==> src/rtl/temp_pwm_ctrl_multi.sv <==
// rtl/temp_pwm_ctrl_multi.sv - multi-channel integrating PWM temperature controller
// One shared period counter drives every channel; each channel's duty register integrates once per period.
module temp_pwm_ctrl_multi #(
  parameter int NCH       = 2,
  parameter int TEMP_W    = 8,
  parameter int CNT_W     = 20,
  parameter int GAIN_SH   = 4,
  parameter int DUTY_MIN  = 0,
  parameter int DUTY_MAX  = 2**CNT_W - 2,
  parameter int OT_MARGIN = 10
) (
  input  logic                  clk_i,
  input  logic                  rst_i,
  input  logic [NCH*TEMP_W-1:0] temp_i,
  input  logic [NCH*3-1:0]      case_i,
  output logic [NCH-1:0]        pwm_o,
  output logic [NCH-1:0]        alarm_o,
  output logic                  period_o
);
  localparam int SW = CNT_W + TEMP_W + 2;
  localparam logic signed [SW-1:0] DMIN_S = SW'(DUTY_MIN);
  localparam logic signed [SW-1:0] DMAX_S = SW'(DUTY_MAX);
  localparam logic [TEMP_W:0]      MARGIN = (TEMP_W+1)'(OT_MARGIN);

  logic [CNT_W-1:0] cnt;
  logic             tick;

  function automatic logic [TEMP_W-1:0] decode_sp(input logic [2:0] code);
    case (code)
      3'd1:    decode_sp = TEMP_W'(40);
      3'd2:    decode_sp = TEMP_W'(70);
      3'd3:    decode_sp = TEMP_W'(100);
      3'd4:    decode_sp = TEMP_W'(127);
      3'd5:    decode_sp = TEMP_W'(150);
      default: decode_sp = '0;
    endcase
  endfunction

  function automatic logic [CNT_W-1:0] clamp_duty(input logic signed [SW-1:0] s);
    if (s < DMIN_S)      clamp_duty = DMIN_S[CNT_W-1:0];
    else if (s > DMAX_S) clamp_duty = DMAX_S[CNT_W-1:0];
    else                 clamp_duty = s[CNT_W-1:0];
  endfunction

  always_ff @(posedge clk_i or negedge rst_i) begin
    if (!rst_i) cnt <= '0;
    else        cnt <= cnt + 1'b1;
  end

  assign tick     = &cnt;
  assign period_o = tick;

  for (genvar k = 0; k < NCH; k++) begin : g_ch
    logic [TEMP_W-1:0]      temp;
    logic [TEMP_W-1:0]      sp;
    logic [2:0]             code;
    logic                   on;
    logic                   alarm;
    logic                   over_temp;
    logic                   cooled;
    logic [CNT_W-1:0]       duty_act;
    logic signed [TEMP_W:0] err;
    logic signed [SW-1:0]   delta;
    logic signed [SW-1:0]   base;
    logic signed [SW-1:0]   sum;

    assign temp      = temp_i[k*TEMP_W +: TEMP_W];
    assign code      = case_i[k*3 +: 3];
    assign on        = (code >= 3'd1) && (code <= 3'd5);
    assign sp        = decode_sp(code);
    assign err       = $signed({1'b0, sp}) - $signed({1'b0, temp});
    assign delta     = SW'(err) <<< GAIN_SH;
    assign over_temp = {1'b0, temp} >= ({1'b0, sp} + MARGIN);
    assign cooled    = temp < sp;
    // Leaving an alarm restarts the integrator from the floor, not from the held duty.
    assign base      = alarm ? DMIN_S : $signed(SW'(duty_act));
    assign sum       = base + delta;

    always_ff @(posedge clk_i or negedge rst_i) begin
      if (!rst_i) begin
        duty_act <= '0;
        alarm    <= 1'b0;
      end else if (tick) begin
        if (!on) begin
          duty_act <= '0;
          alarm    <= 1'b0;
        end else if (over_temp) begin
          duty_act <= DMIN_S[CNT_W-1:0];
          alarm    <= 1'b1;
        end else if (alarm && cooled) begin
          duty_act <= clamp_duty(sum);
          alarm    <= 1'b0;
        end else if (!alarm) begin
          duty_act <= clamp_duty(sum);
        end
      end
    end

    assign pwm_o[k]   = on & ~alarm & (cnt < duty_act);
    assign alarm_o[k] = alarm;
  end

endmodule

==> config.mk <==
export PLATFORM = ihp-sg13g2
export DESIGN_NAME = temp_pwm_ctrl_multi
export DESIGN_NICKNAME = d
export VERILOG_FILES = /design/src/rtl/temp_pwm_ctrl_multi.sv
export SDC_FILE = /design/constraint.sdc
export NUM_CORES = 1
export LEC_CHECK = 0
export ABC_CLOCK_PERIOD_IN_PS = 4650
export BUFFER_PORTS_ARGS = -buffer_cell sg13g2_buf_2
export CORE_ASPECT_RATIO = 1.2
export CORE_MARGIN = 20
export CORE_UTILIZATION = 29
export CTS_CLUSTER_DIAMETER = 100
export CTS_CLUSTER_SIZE = 4
export DETAILED_ROUTE_END_ITERATION = 12
export PLACE_DENSITY_LB_ADDON = 0.12
export SLEW_MARGIN = 20
export SYNTH_ARGS = -nofsm -noshare
export SYNTH_HDL_FRONTEND = slang
export SYNTH_SLANG_ARGS = --single-unit
==> constraint.sdc <==
create_clock -name clk_i -period 4.65 [get_ports clk_i]
set_input_delay 0.6975 -clock clk_i [delete_from_list [all_inputs] [get_ports clk_i]]
set_output_delay 0.6975 -clock clk_i [all_outputs]
set_load 0.01 [all_outputs]
==> results of run 1 <==
-- synth_stat cells, drive strengths merged --
library cell | n | share of area, %
nor2b | 28 | 1.7
or2 | 25 | 1.5
nor4 | 23 | 1.7
and4 | 12 | 1.1
nand4 | 42 | 3.0
and2 | 23 | 1.4
nor3 | 58 | 3.5
and3 | 13 | 1.1
nand2b | 48 | 2.9
nor2 | 118 | 5.6
inv | 72 | 2.6
o21ai | 160 | 9.4
a22oi | 34 | 2.4
a21oi | 94 | 5.7
or3 | 7 | 0.58
nand3 | 65 | 3.8
a21o | 27 | 2.2
xor2 | 23 | 2.2
nand2 | 141 | 6.7
a221oi | 31 | 2.9
xnor2 | 57 | 5.4
dfrbpq | 62 | 20
buf | 133 | 8.4
mux2 | 26 | 3.1
or4 | 6 | 0.57
nand3b | 11 | 0.91
-- registers in the layout, indices dropped and copies added (netlist names) --
register and flops:
g_ch.duty_act 40, g_ch.alarm 2, cnt 20
-- metal layers --
layer | global-route usage (%) | part of all wire [%] | vias up
Metal4 | 0 | 2.4 | 0
Metal1 | - | - | 4744
Metal2 | 18.8 | 60 | 4176
Metal5 | 0 | 0 | -
Metal3 | 8.80 | 37 | 167
-- final cells by class --
cell class / count / area [um^2] / share of cell area [%]
repair buffers: 127 / 973 / 6.14
inverters: 72 / 399 / 2.52
multi-input cells: 1072 / 10600 / 67.3
clock buffers: 25 / 764 / 4.83
flip-flops and latches: 62 / 3040 / 19.2
clock inverters: 2 / 10.9 / 0.0688
-- cells by family after synthesis --
logic type,count (synthesis),synth area share (%)
compound gates,346,22.6
buf+inv,205,11.0
simple gates,620,36.0
flops,62,19.8
mux,26,3.07
xor+xnor,80,7.55
-- worst max-delay path, delay by kind of cell --
kind / cells / cell delay [ns]
AO/OA/AOI/OAI: 4 / 1.01
buffers and inverters: 2 / 0.19
AND/OR/NAND/NOR: 9 / 1.89
multiplexers: 1 / 0.24
-- worst paths after layout --
kind,endpoint,cells after the start,slack [ns],startpoint
hold reg to reg,g_ch[1].duty_act[2],2,0.29,g_ch[1].duty_act[2]
min in group asynchronous,g_ch[1].duty_act[11],1,0.69,rst_i
setup reg to reg,g_ch[0].duty_act[19],15,1.34,cnt[1]
max in group asynchronous,g_ch[0].duty_act[5],4,3.22,rst_i
hold / removal,g_ch[1].duty_act[2],2,0.29,g_ch[1].duty_act[2]
setup / recovery,g_ch[0].duty_act[19],16,0.80,case_i[1]
-- power by group through the flow --
| stage | combinational, uW | clock (uW) | sequential, uW |
|---|---|---|---|
| global placement | 596 | 0 | 786 |
| floorplan | 473 | 0 | 771 |
| global route | 665 | 759 | 785 |
| detailed placement | 593 | 0 | 786 |
| finish | 594 | 727 | 780 |
| CTS | 596 | 734 | 781 |
-- placed cells by master, fill, tap and decap left out, types with 31 or more instances in the layout --
cell      netlist  layout
o21ai_1       160     160
nand2_1       139     139
nor2_1        117     117
buf_1          87      99
a21oi_1        91      91
inv_1          70      72
nand3_1        65      65
dfrbpq_1       62      62
xnor2_1        57      57
nor3_1         56      56
nand2b_1       46      46
nand4_1        42      42
a22oi_1        34      34
a221oi_1       31      31
-- per-stage QoR --
stage                     hold slack (ns)  instance area [um^2]  utilization, %  power [uW]
after floorplan                     0.256                 15400               -        1240
after global placement              0.281                 15100            28.8        1380
after detailed placement            0.283                 15100            28.8        1380
after CTS                           0.291                 15800            30.3        2110
after global routing                0.308                 15800            30.3        2210
final                               0.290                 15800            30.3        2100
==> impl_metrics.ini, run 1 <==
[final_layout]
fin_nets = 1384
n_fill_cell = 3711
area_growth_pct = 2.94
diodes = 0
drive_gt1_share_pct = 4.93
fin_cells = 1360

[cts]
cts_setup_buffers = 0
htreeDepth = 4
cts_tree = built
cts_root_buf = buf_8
holdBufCountCts = 0
ctsLongestPathBuffers = 3
clk_pin_slew_ns = 0.03
cts_buffers = 25
cts_num_sinks = 62
clock_latency_ns = 0.28
cts.repair.resized = 0

[placed_design]
post-dp-hpwl_mm = 30.0
place_congestion = 0.479
placedCellCount = 1333
pre_cts_ws_ns = 0.488
portBuffers = 28

[floorplan]
die_h_um = 292
rows = 66
die_w_um = 250
start_util_pct = 29.4
core_mm2 = 0.0523
die_area_mm2 = 0.0731
taps = 0
io_pins = 29

[synthesis]
ys_ff_latch = 62
syn-instance-count = 1339
synth.distinct_cells = 39
ys.warnings.count = 1
yosysSeqAreaShare_pct = 19.8
syn_area_mm2 = 0.0154
synth.avg_cell_area_um2 = 11.5
syn-num-nets = 1363

[power]
p_sw_uw = 603
power.internal_uw = 1500
clkPwrFrac_pct = 34.6
leakage_uw = 2.31
seq_power_share_pct = 37.1
p_per_area_mw_per_mm2 = 133
combPwrFrac_pct = 28.3
vdd_drop_max_mv = 3.66
swShare_pct = 28.7

[setup_path]
crit_path_top_delay_cell = nand4_1
slowest_delay_ns = 0.34
arrival_ns = 4.01
crit_path_end_kind = flop
start_kind = input pin
crit_fanout = 8
crit_type = input pin to flop
critical_path_required_ns = 4.81
cp_cell_sequence = buf_2 > buf_1 > nor2b_1 > a221oi_1 > nand4_1 > nand4_1 > mux2_1 > a221oi_1 > nor4_1 > a221oi_1 > nand3_1 > a22oi_1 > nand4_1 > nor4_2 > nor3_1 > nor3_2

[route]
totalWireLength_mm = 36.8
wl_metal3_mm = 13.8
drc = 0
ant_nets = 0
drtPass1Iterations = 5
viasPerCell = 6.68
drt_iter0_markers = 481
wl_metal2_mm = 22.1
wl_per_cell_um = 27.1
vias = 9087
wl_metal4_um = 889

[timing]
drv_fanout = 0
hold_viol_final = 0
max-slew-margin-rel_pct = 75.8
final.setup_skew_ns = 0.00406
grt_setup_unrepaired = no
setup_violations = 0
tns_ns = 0
fin_ws_ns = 0.799
tightest_slew_ns = 0.608
drv_slew = 0
fmaxAchievable_ghz = 0.260
finalCritPeriodShare_pct = 82.8
finalCriticalPeriod_ns = 3.85

[worst_hold_path]
hold_path_class = flop to flop

[global_route]
gr-usage-all-layers_pct = 6.63
gr-total-overflow = 0
antenna_found_initial = 0
grt_pass1_vias = 8778
grt_pass1_wl_mm = 57.8
grt_max_degree = 9

[job]
cap_violations = 0

[outcome]
status = completed
Note: power is estimated with default switching activity, not from simulation.
==> inputs of run 2 (changes only) <==
--- a/config.mk
+++ b/config.mk
@@ -5,7 +5,7 @@
 export SDC_FILE = /design/constraint.sdc
 export NUM_CORES = 1
 export LEC_CHECK = 0
-export ABC_CLOCK_PERIOD_IN_PS = 4650
+export ABC_CLOCK_PERIOD_IN_PS = 3190
 export BUFFER_PORTS_ARGS = -buffer_cell sg13g2_buf_2
 export CORE_ASPECT_RATIO = 1.2
 export CORE_MARGIN = 20
==> constraint.sdc (replaced) <==
create_clock -name clk_i -period 3.19 [get_ports clk_i]
set_input_delay 0.4785 -clock clk_i [delete_from_list [all_inputs] [get_ports clk_i]]
set_output_delay 0.4785 -clock clk_i [all_outputs]
set_load 0.01 [all_outputs]
==> run 2 against run 1 <==
The flow now finishes with violations (fanout limit). Wire length is 4.4% higher. First-iteration DRC count is 11% higher. Cell count is 6.3% higher. Setup slack worse by 0.56 ns. Global-route usage is 0.29 points higher. Sequential share of layout area is 0.84 points lower. Clock power is 44% higher. Worst hold slack better by 0.0066 ns. Sequential power is 46% higher. Design area is 4.6% higher. Combinational power is 55% higher. Critical endpoint unchanged. Highest routed layer is now Metal5.
==> impl_metrics.ini, run 2 (same netlist as run 1, synthesis figures left out) <==
[route]
ant_nets = 0
wl_metal2_mm = 23.1
wl_metal3_mm = 14.2
drc = 0
drtPass1Iterations = 7
wl_per_cell_um = 26.6
viasPerCell = 6.58
routed.top_layer = Metal5
vias = 9505
wl_metal4_mm = 1.14
drt_iter0_markers = 536
totalWireLength_mm = 38.4

[timing]
max-slew-margin-rel_pct = 82.2
drv_slew = 0
setup_violations = 0
tightest_slew_ns = 0.447
grt_setup_unrepaired = no
final.setup_skew_ns = 0.00621
hold_viol_final = 0
drv_fanout = 1
tns_ns = 0
fmaxAchievable_ghz = 0.339
finalCritPeriodShare_pct = 92.4
finalCriticalPeriod_ns = 2.95

[final_layout]
area_growth_pct = 7.62
top_register = g_ch.duty_act
reg.largest.list = g_ch.duty_act x40, cnt x20, g_ch.alarm x2
layout_commonest_cell = buf_1
post-route-util_pct = 31.6
drive_gt1_share_pct = 5.74
diodes = 0
fin_area_mm2 = 0.0166
layout.cells.most_common_list = 168 x buf_1, 160 x o21ai_1, 139 x nand2_1
fin_nets = 1469
largest_reg_flops = 40

[global_route]
grt_max_degree = 17
antenna_found_initial = 0
gr-usage-all-layers_pct = 6.92
grt_pass1_vias = 9163
grt_pass1_wl_mm = 60.2
gr-total-overflow = 0

[setup_path]
reg2reg_from = g_ch[0].duty_act[4]
start_kind = input pin
r2r_cells = 14
ff2ff_setup_slack_ns = 0.45
arrival_ns = 3.11
r2r-end = g_ch[0].duty_act[19]
crit_type = input pin to flop
crit_path_end_kind = flop
crit_fanout = 8
critical_path_required_ns = 3.35

[cts]
clk_pin_slew_ns = 0.03
htreeDepth = 4
cts_tree = built
cts_buffers = 17
ctsLongestPathBuffers = 2
cts_root_buf = buf_8
clock_latency_ns = 0.29
cts.repair.resized = 0
cts_num_sinks = 62

[power]
vdd_drop_max_mv = 2.88
p_per_area_mw_per_mm2 = 188
total_power_uw = 3110
leakage_uw = 2.28

[placed_design]
place_congestion = 0.473
postPlaceCellArea_mm2 = 0.0158
portBuffers = 28
post-dp-hpwl_mm = 31.8

[floorplan]
start_util_pct = 29.4
io_pins = 29
core_mm2 = 0.0523
die_h_um = 292
die_w_um = 250
die_area_mm2 = 0.0731
rows = 66
taps = 0

[outcome]
status = finished with violations
violations = fanout limit

[worst_hold_path]
hold_start = g_ch[0].duty_act[3]
hold_depth = 2
hold_path_class = flop to flop
worstHoldEndpoint = g_ch[0].duty_act[3]

[job]
cap_violations = 0
-- run 2: cell count changes in the layout (fill, tap and decap cells not counted), sizes merged --
cell	change
buf	+85
-- run 2: worst max-delay path: stages --
cell	delay [ns]
buf_2	0.09
buf_1	0.13
o21ai_1	0.15
a21o_1	0.15
nand3_1	0.16
a221oi_1	0.25
o21ai_1	0.11
o21ai_1	0.13
o21ai_1	0.24
or4_1	0.26
and2_1	0.14
a22oi_1	0.18
nand4_1	0.17
nor4_2	0.28
nor3_1	0.10
nor3_2	0.09
-- run 2: layer usage --
metal / vias to the layer above / track usage (%)
Metal1: 4908 / -
Metal2: 4382 / 19.6
Metal3: 213 / 9.17
Metal4: 2 / 0
Metal5: - / 0
-- run 2: final cells by class --
| class | instances | area [um^2] |
|---|---|---|
| clock inverters | 2 | 10.9 |
| fillers | 3661 | 35800 |
| repair buffers | 220 | 1710 |
| inverters | 72 | 399 |
| multi-input cells | 1072 | 10600 |
| clock buffers | 17 | 749 |
| flip-flops and latches | 62 | 3040 |
-- run 2: worst max-delay path by stage --
stage,startpoint,end,slack (ns)
2_1_floorplan,case_i[0],g_ch[0].duty_act[19],0.41
3_3_place_gp,case_i[0],g_ch[0].duty_act[0],-0.09
3_5_place_dp,case_i[0],g_ch[0].duty_act[19],-0.12
4_1_cts,case_i[0],g_ch[0].duty_act[19],0.18
5_1_grt,case_i[2],g_ch[0].duty_act[19],0.002
6_report,case_i[2],g_ch[0].duty_act[19],0.24
-- run 2: metrics by stage --
stage          hold slack (ns)  worst slack [ns]  std cells
2_1_floorplan            0.256             0.406       1339
6_report                 0.297             0.242       1445
3_3_place_gp             0.295           -0.0945       1423
3_5_place_dp             0.295            -0.121       1423
4_1_cts                  0.303             0.184       1442
5_1_grt                  0.319           0.00170       1445
-- run 2: timing repair --
action	in CTS	in global routing
setup buffers	0	3
endpoints found under the setup margin	0	8
hold buffers	0	0
-- run 2: where the power goes --
group          internal [uW]  switching (uW)  total (uW)
sequential              1100            37.0        1140
clock                    750             294        1050
combinational            363             558         921
==> inputs of run 3 (changes only) <==
--- a/config.mk
+++ b/config.mk
@@ -5,6 +5,7 @@
 export SDC_FILE = /design/constraint.sdc
 export NUM_CORES = 1
 export LEC_CHECK = 0
+export ABC_AREA = 1
 export ABC_CLOCK_PERIOD_IN_PS = 3190
 export BUFFER_PORTS_ARGS = -buffer_cell sg13g2_buf_2
 export CORE_ASPECT_RATIO = 1.2
==> run 3 against run 2 <==
The flow still finishes with violations (fanout limit). Critical path depth increased by 15. Non-clock buffer count decreased by 69. Die area decreased by 24%.
==> impl_metrics.ini, run 3 <==
[setup_path]
crit_path_top_delay_cell = nor4_1
crit_type = input pin to flop
crit_path_end_kind = flop
crit_fanout = 6
cp_common_cell = nand2_1
ff2ff_setup_slack_ns = 0.36
start_kind = input pin
slowest_delay_ns = 0.18
arrival_ns = 3.11
worst_setup_path_endpoint = g_ch[0].duty_act[15]
reg2reg_from = cnt[1]
r2r_cells = 23
critical_path_required_ns = 3.37
r2r-end = g_ch[1].duty_act[7]
startpoint = case_i[2]

[timing]
hold_viol_final = 0
hold_ws_ns = 0.289
drv_slew = 0
finalCritPeriodShare_pct = 91.8
fmaxAchievable_ghz = 0.341
finalCriticalPeriod_ns = 2.93
tns_ns = 0
final.setup_skew_ns = 0.00485
tightest_slew_ns = 0.251
fin_ws_ns = 0.260
drv_fanout = 1
setup_violations = 0
max-slew-margin-rel_pct = 90.0

[floorplan]
rows = 55
core_mm2 = 0.0370
start_util_pct = 29.9
taps = 0
die_h_um = 254
io_pins = 29
die_area_mm2 = 0.0554
die_w_um = 218

[cts]
cts_num_sinks = 62
clock_latency_ns = 0.29
cts_root_buf = buf_8
ctsLongestPathBuffers = 2
htreeDepth = 4
holdBufCountCts = 0
cts_tree = built
clk_pin_slew_ns = 0.03
cts_buffers = 17

[route]
totalWireLength_mm = 21.5
drc = 0
drt_iter0_markers = 186
wl_per_cell_um = 19.5
vias = 5914
ant_nets = 0
viasPerCell = 5.37
drtPass1Iterations = 4

[final_layout]
layout_commonest_cell = nand2_1
largest_reg_flops = 40
drive_gt1_share_pct = 16.0
fin_nets = 1126
post-route-util_pct = 34.3
reg.largest.list = g_ch.duty_act x40, cnt x20, g_ch.alarm x2
n_fill_cell = 2556
area_growth_pct = 14.7
layout.cells.most_common_list = 223 x nand2_1, 114 x inv_1, 108 x buf_1
diodes = 0
top_register = g_ch.duty_act

[placed_design]
place_congestion = 0.484
post-dp-hpwl_mm = 18.0
portBuffers = 28
pre_cts_ws_ns = -0.0675

[synthesis]
synth.avg_cell_area_um2 = 11.6
ys.warnings.count = 1
ys_ff_latch = 62
synth_most_common_cell = nand2_1
synth.distinct_cells = 35
yosysTopAreaCell = dfrbpq_1
syn_area_mm2 = 0.0111
synth-main-ff-cell = dfrbpq_1
yosys.area.top_type_share_pct = 27.5
syn-instance-count = 957
synthTopCellsByArea = dfrbpq_1 27%, nand2_1 15%, nand2_2 7.3%
yosysSeqAreaShare_pct = 27.5
synth_common_cells = 227 x nand2_1, 112 x inv_1, 91 x nor2_1
syn-num-nets = 981

[job]
cap_violations = 0

[global_route]
grt_pass1_vias = 6108
gr-usage-all-layers_pct = 5.31
grt_max_degree = 17
antenna_found_initial = 0
gr-total-overflow = 0
grt_pass1_wl_mm = 35.3

[outcome]
violations = fanout limit
status = finished with violations

[power]
p_per_area_mw_per_mm2 = 202
vdd_drop_max_mv = 7.59
leakage_uw = 1.56

[worst_hold_path]
hold_path_class = flop to flop
==> run 3: cell count changes in the layout (fill, tap and decap cells not counted), moves of 30 or more <==
cell / change
o21ai_1: -117
nand2_1: +84
nand2_2: +76
a21oi_1: -63
buf_1: -60
inv_1: +42
nor3_1: -37
nand4_1: -31
a221oi_1: -30
==> run 3: area by class of cell <==
cell class	instances	area, um^2	share of cell area, %
Inverter	128	733	5.78
Multi-Input combinational cell	742	6920	54.5
Timing Repair Buffer	151	1240	9.78
Clock buffer	17	749	5.91
Sequential cell	62	3040	23.9
Clock inverter	2	10.9	0.0858
==> run 3: how the worst min path moves through the flow <==
stage	from	to	cells after the start	slack, ns
final	g_ch[0].duty_act[19]	g_ch[0].duty_act[19]	2	0.29
after global placement	cnt[0]	cnt[1]	1	0.28
after global routing	g_ch[0].duty_act[14]	g_ch[0].duty_act[14]	2	0.31
after floorplan	g_ch[1].duty_act[0]	g_ch[1].duty_act[0]	1	0.27
after CTS	cnt[0]	cnt[1]	1	0.29
after detailed placement	cnt[0]	cnt[1]	1	0.28
==> run 3: critical path, delay by kind of cell <==
kind            cells  cell delay (ns)
compound gates      2             0.10
xor+xnor            3             0.37
buf+inv             6             0.54
simple gates       20             1.65
==> run 3: power breakdown <==
group | internal (uW) | switching (uW) | total [uW]
registers | 1060 | 7.39 | 1070
clock network | 750 | 289 | 1040
logic | 194 | 253 | 447
==> run 3: per-layer routing <==
layer   global-route usage [%]  wire length (um)
Metal2                    13.8             12500
Metal3                    8.02              8710
Metal4                       0               295
Metal5                       0                 0
==> run 3: logic make-up (layout without fill, tap and decap cells) <==
family | count (synthesis) | in the layout | share of synthesized area [%]
AND/OR/NAND/NOR | 564 | 564 | 43.3
buffers and inverters | 153 | 298 | 10.3
AO/OA/AOI/OAI | 106 | 106 | 9.50
XOR/XNOR | 72 | 72 | 9.45
flip-flops | 62 | 62 | 27.5
==> run 3: repair_timing <==
item                       in CTS  in global routing
setup buffers                   0                  7
setup endpoints to repair       0                 39
gates resized for setup         0                  8
==> run 3: metrics by stage <==
stage / area, um^2 / std cells / power [uW]
5_1_grt: 12700 / 1102 / 2670
2_1_floorplan: 11100 / 957 / 1390
4_1_cts: 12600 / 1095 / 2570
6_report: 12700 / 1102 / 2560
3_3_place_gp: 11800 / 1076 / 1520
3_5_place_dp: 11800 / 1076 / 1520
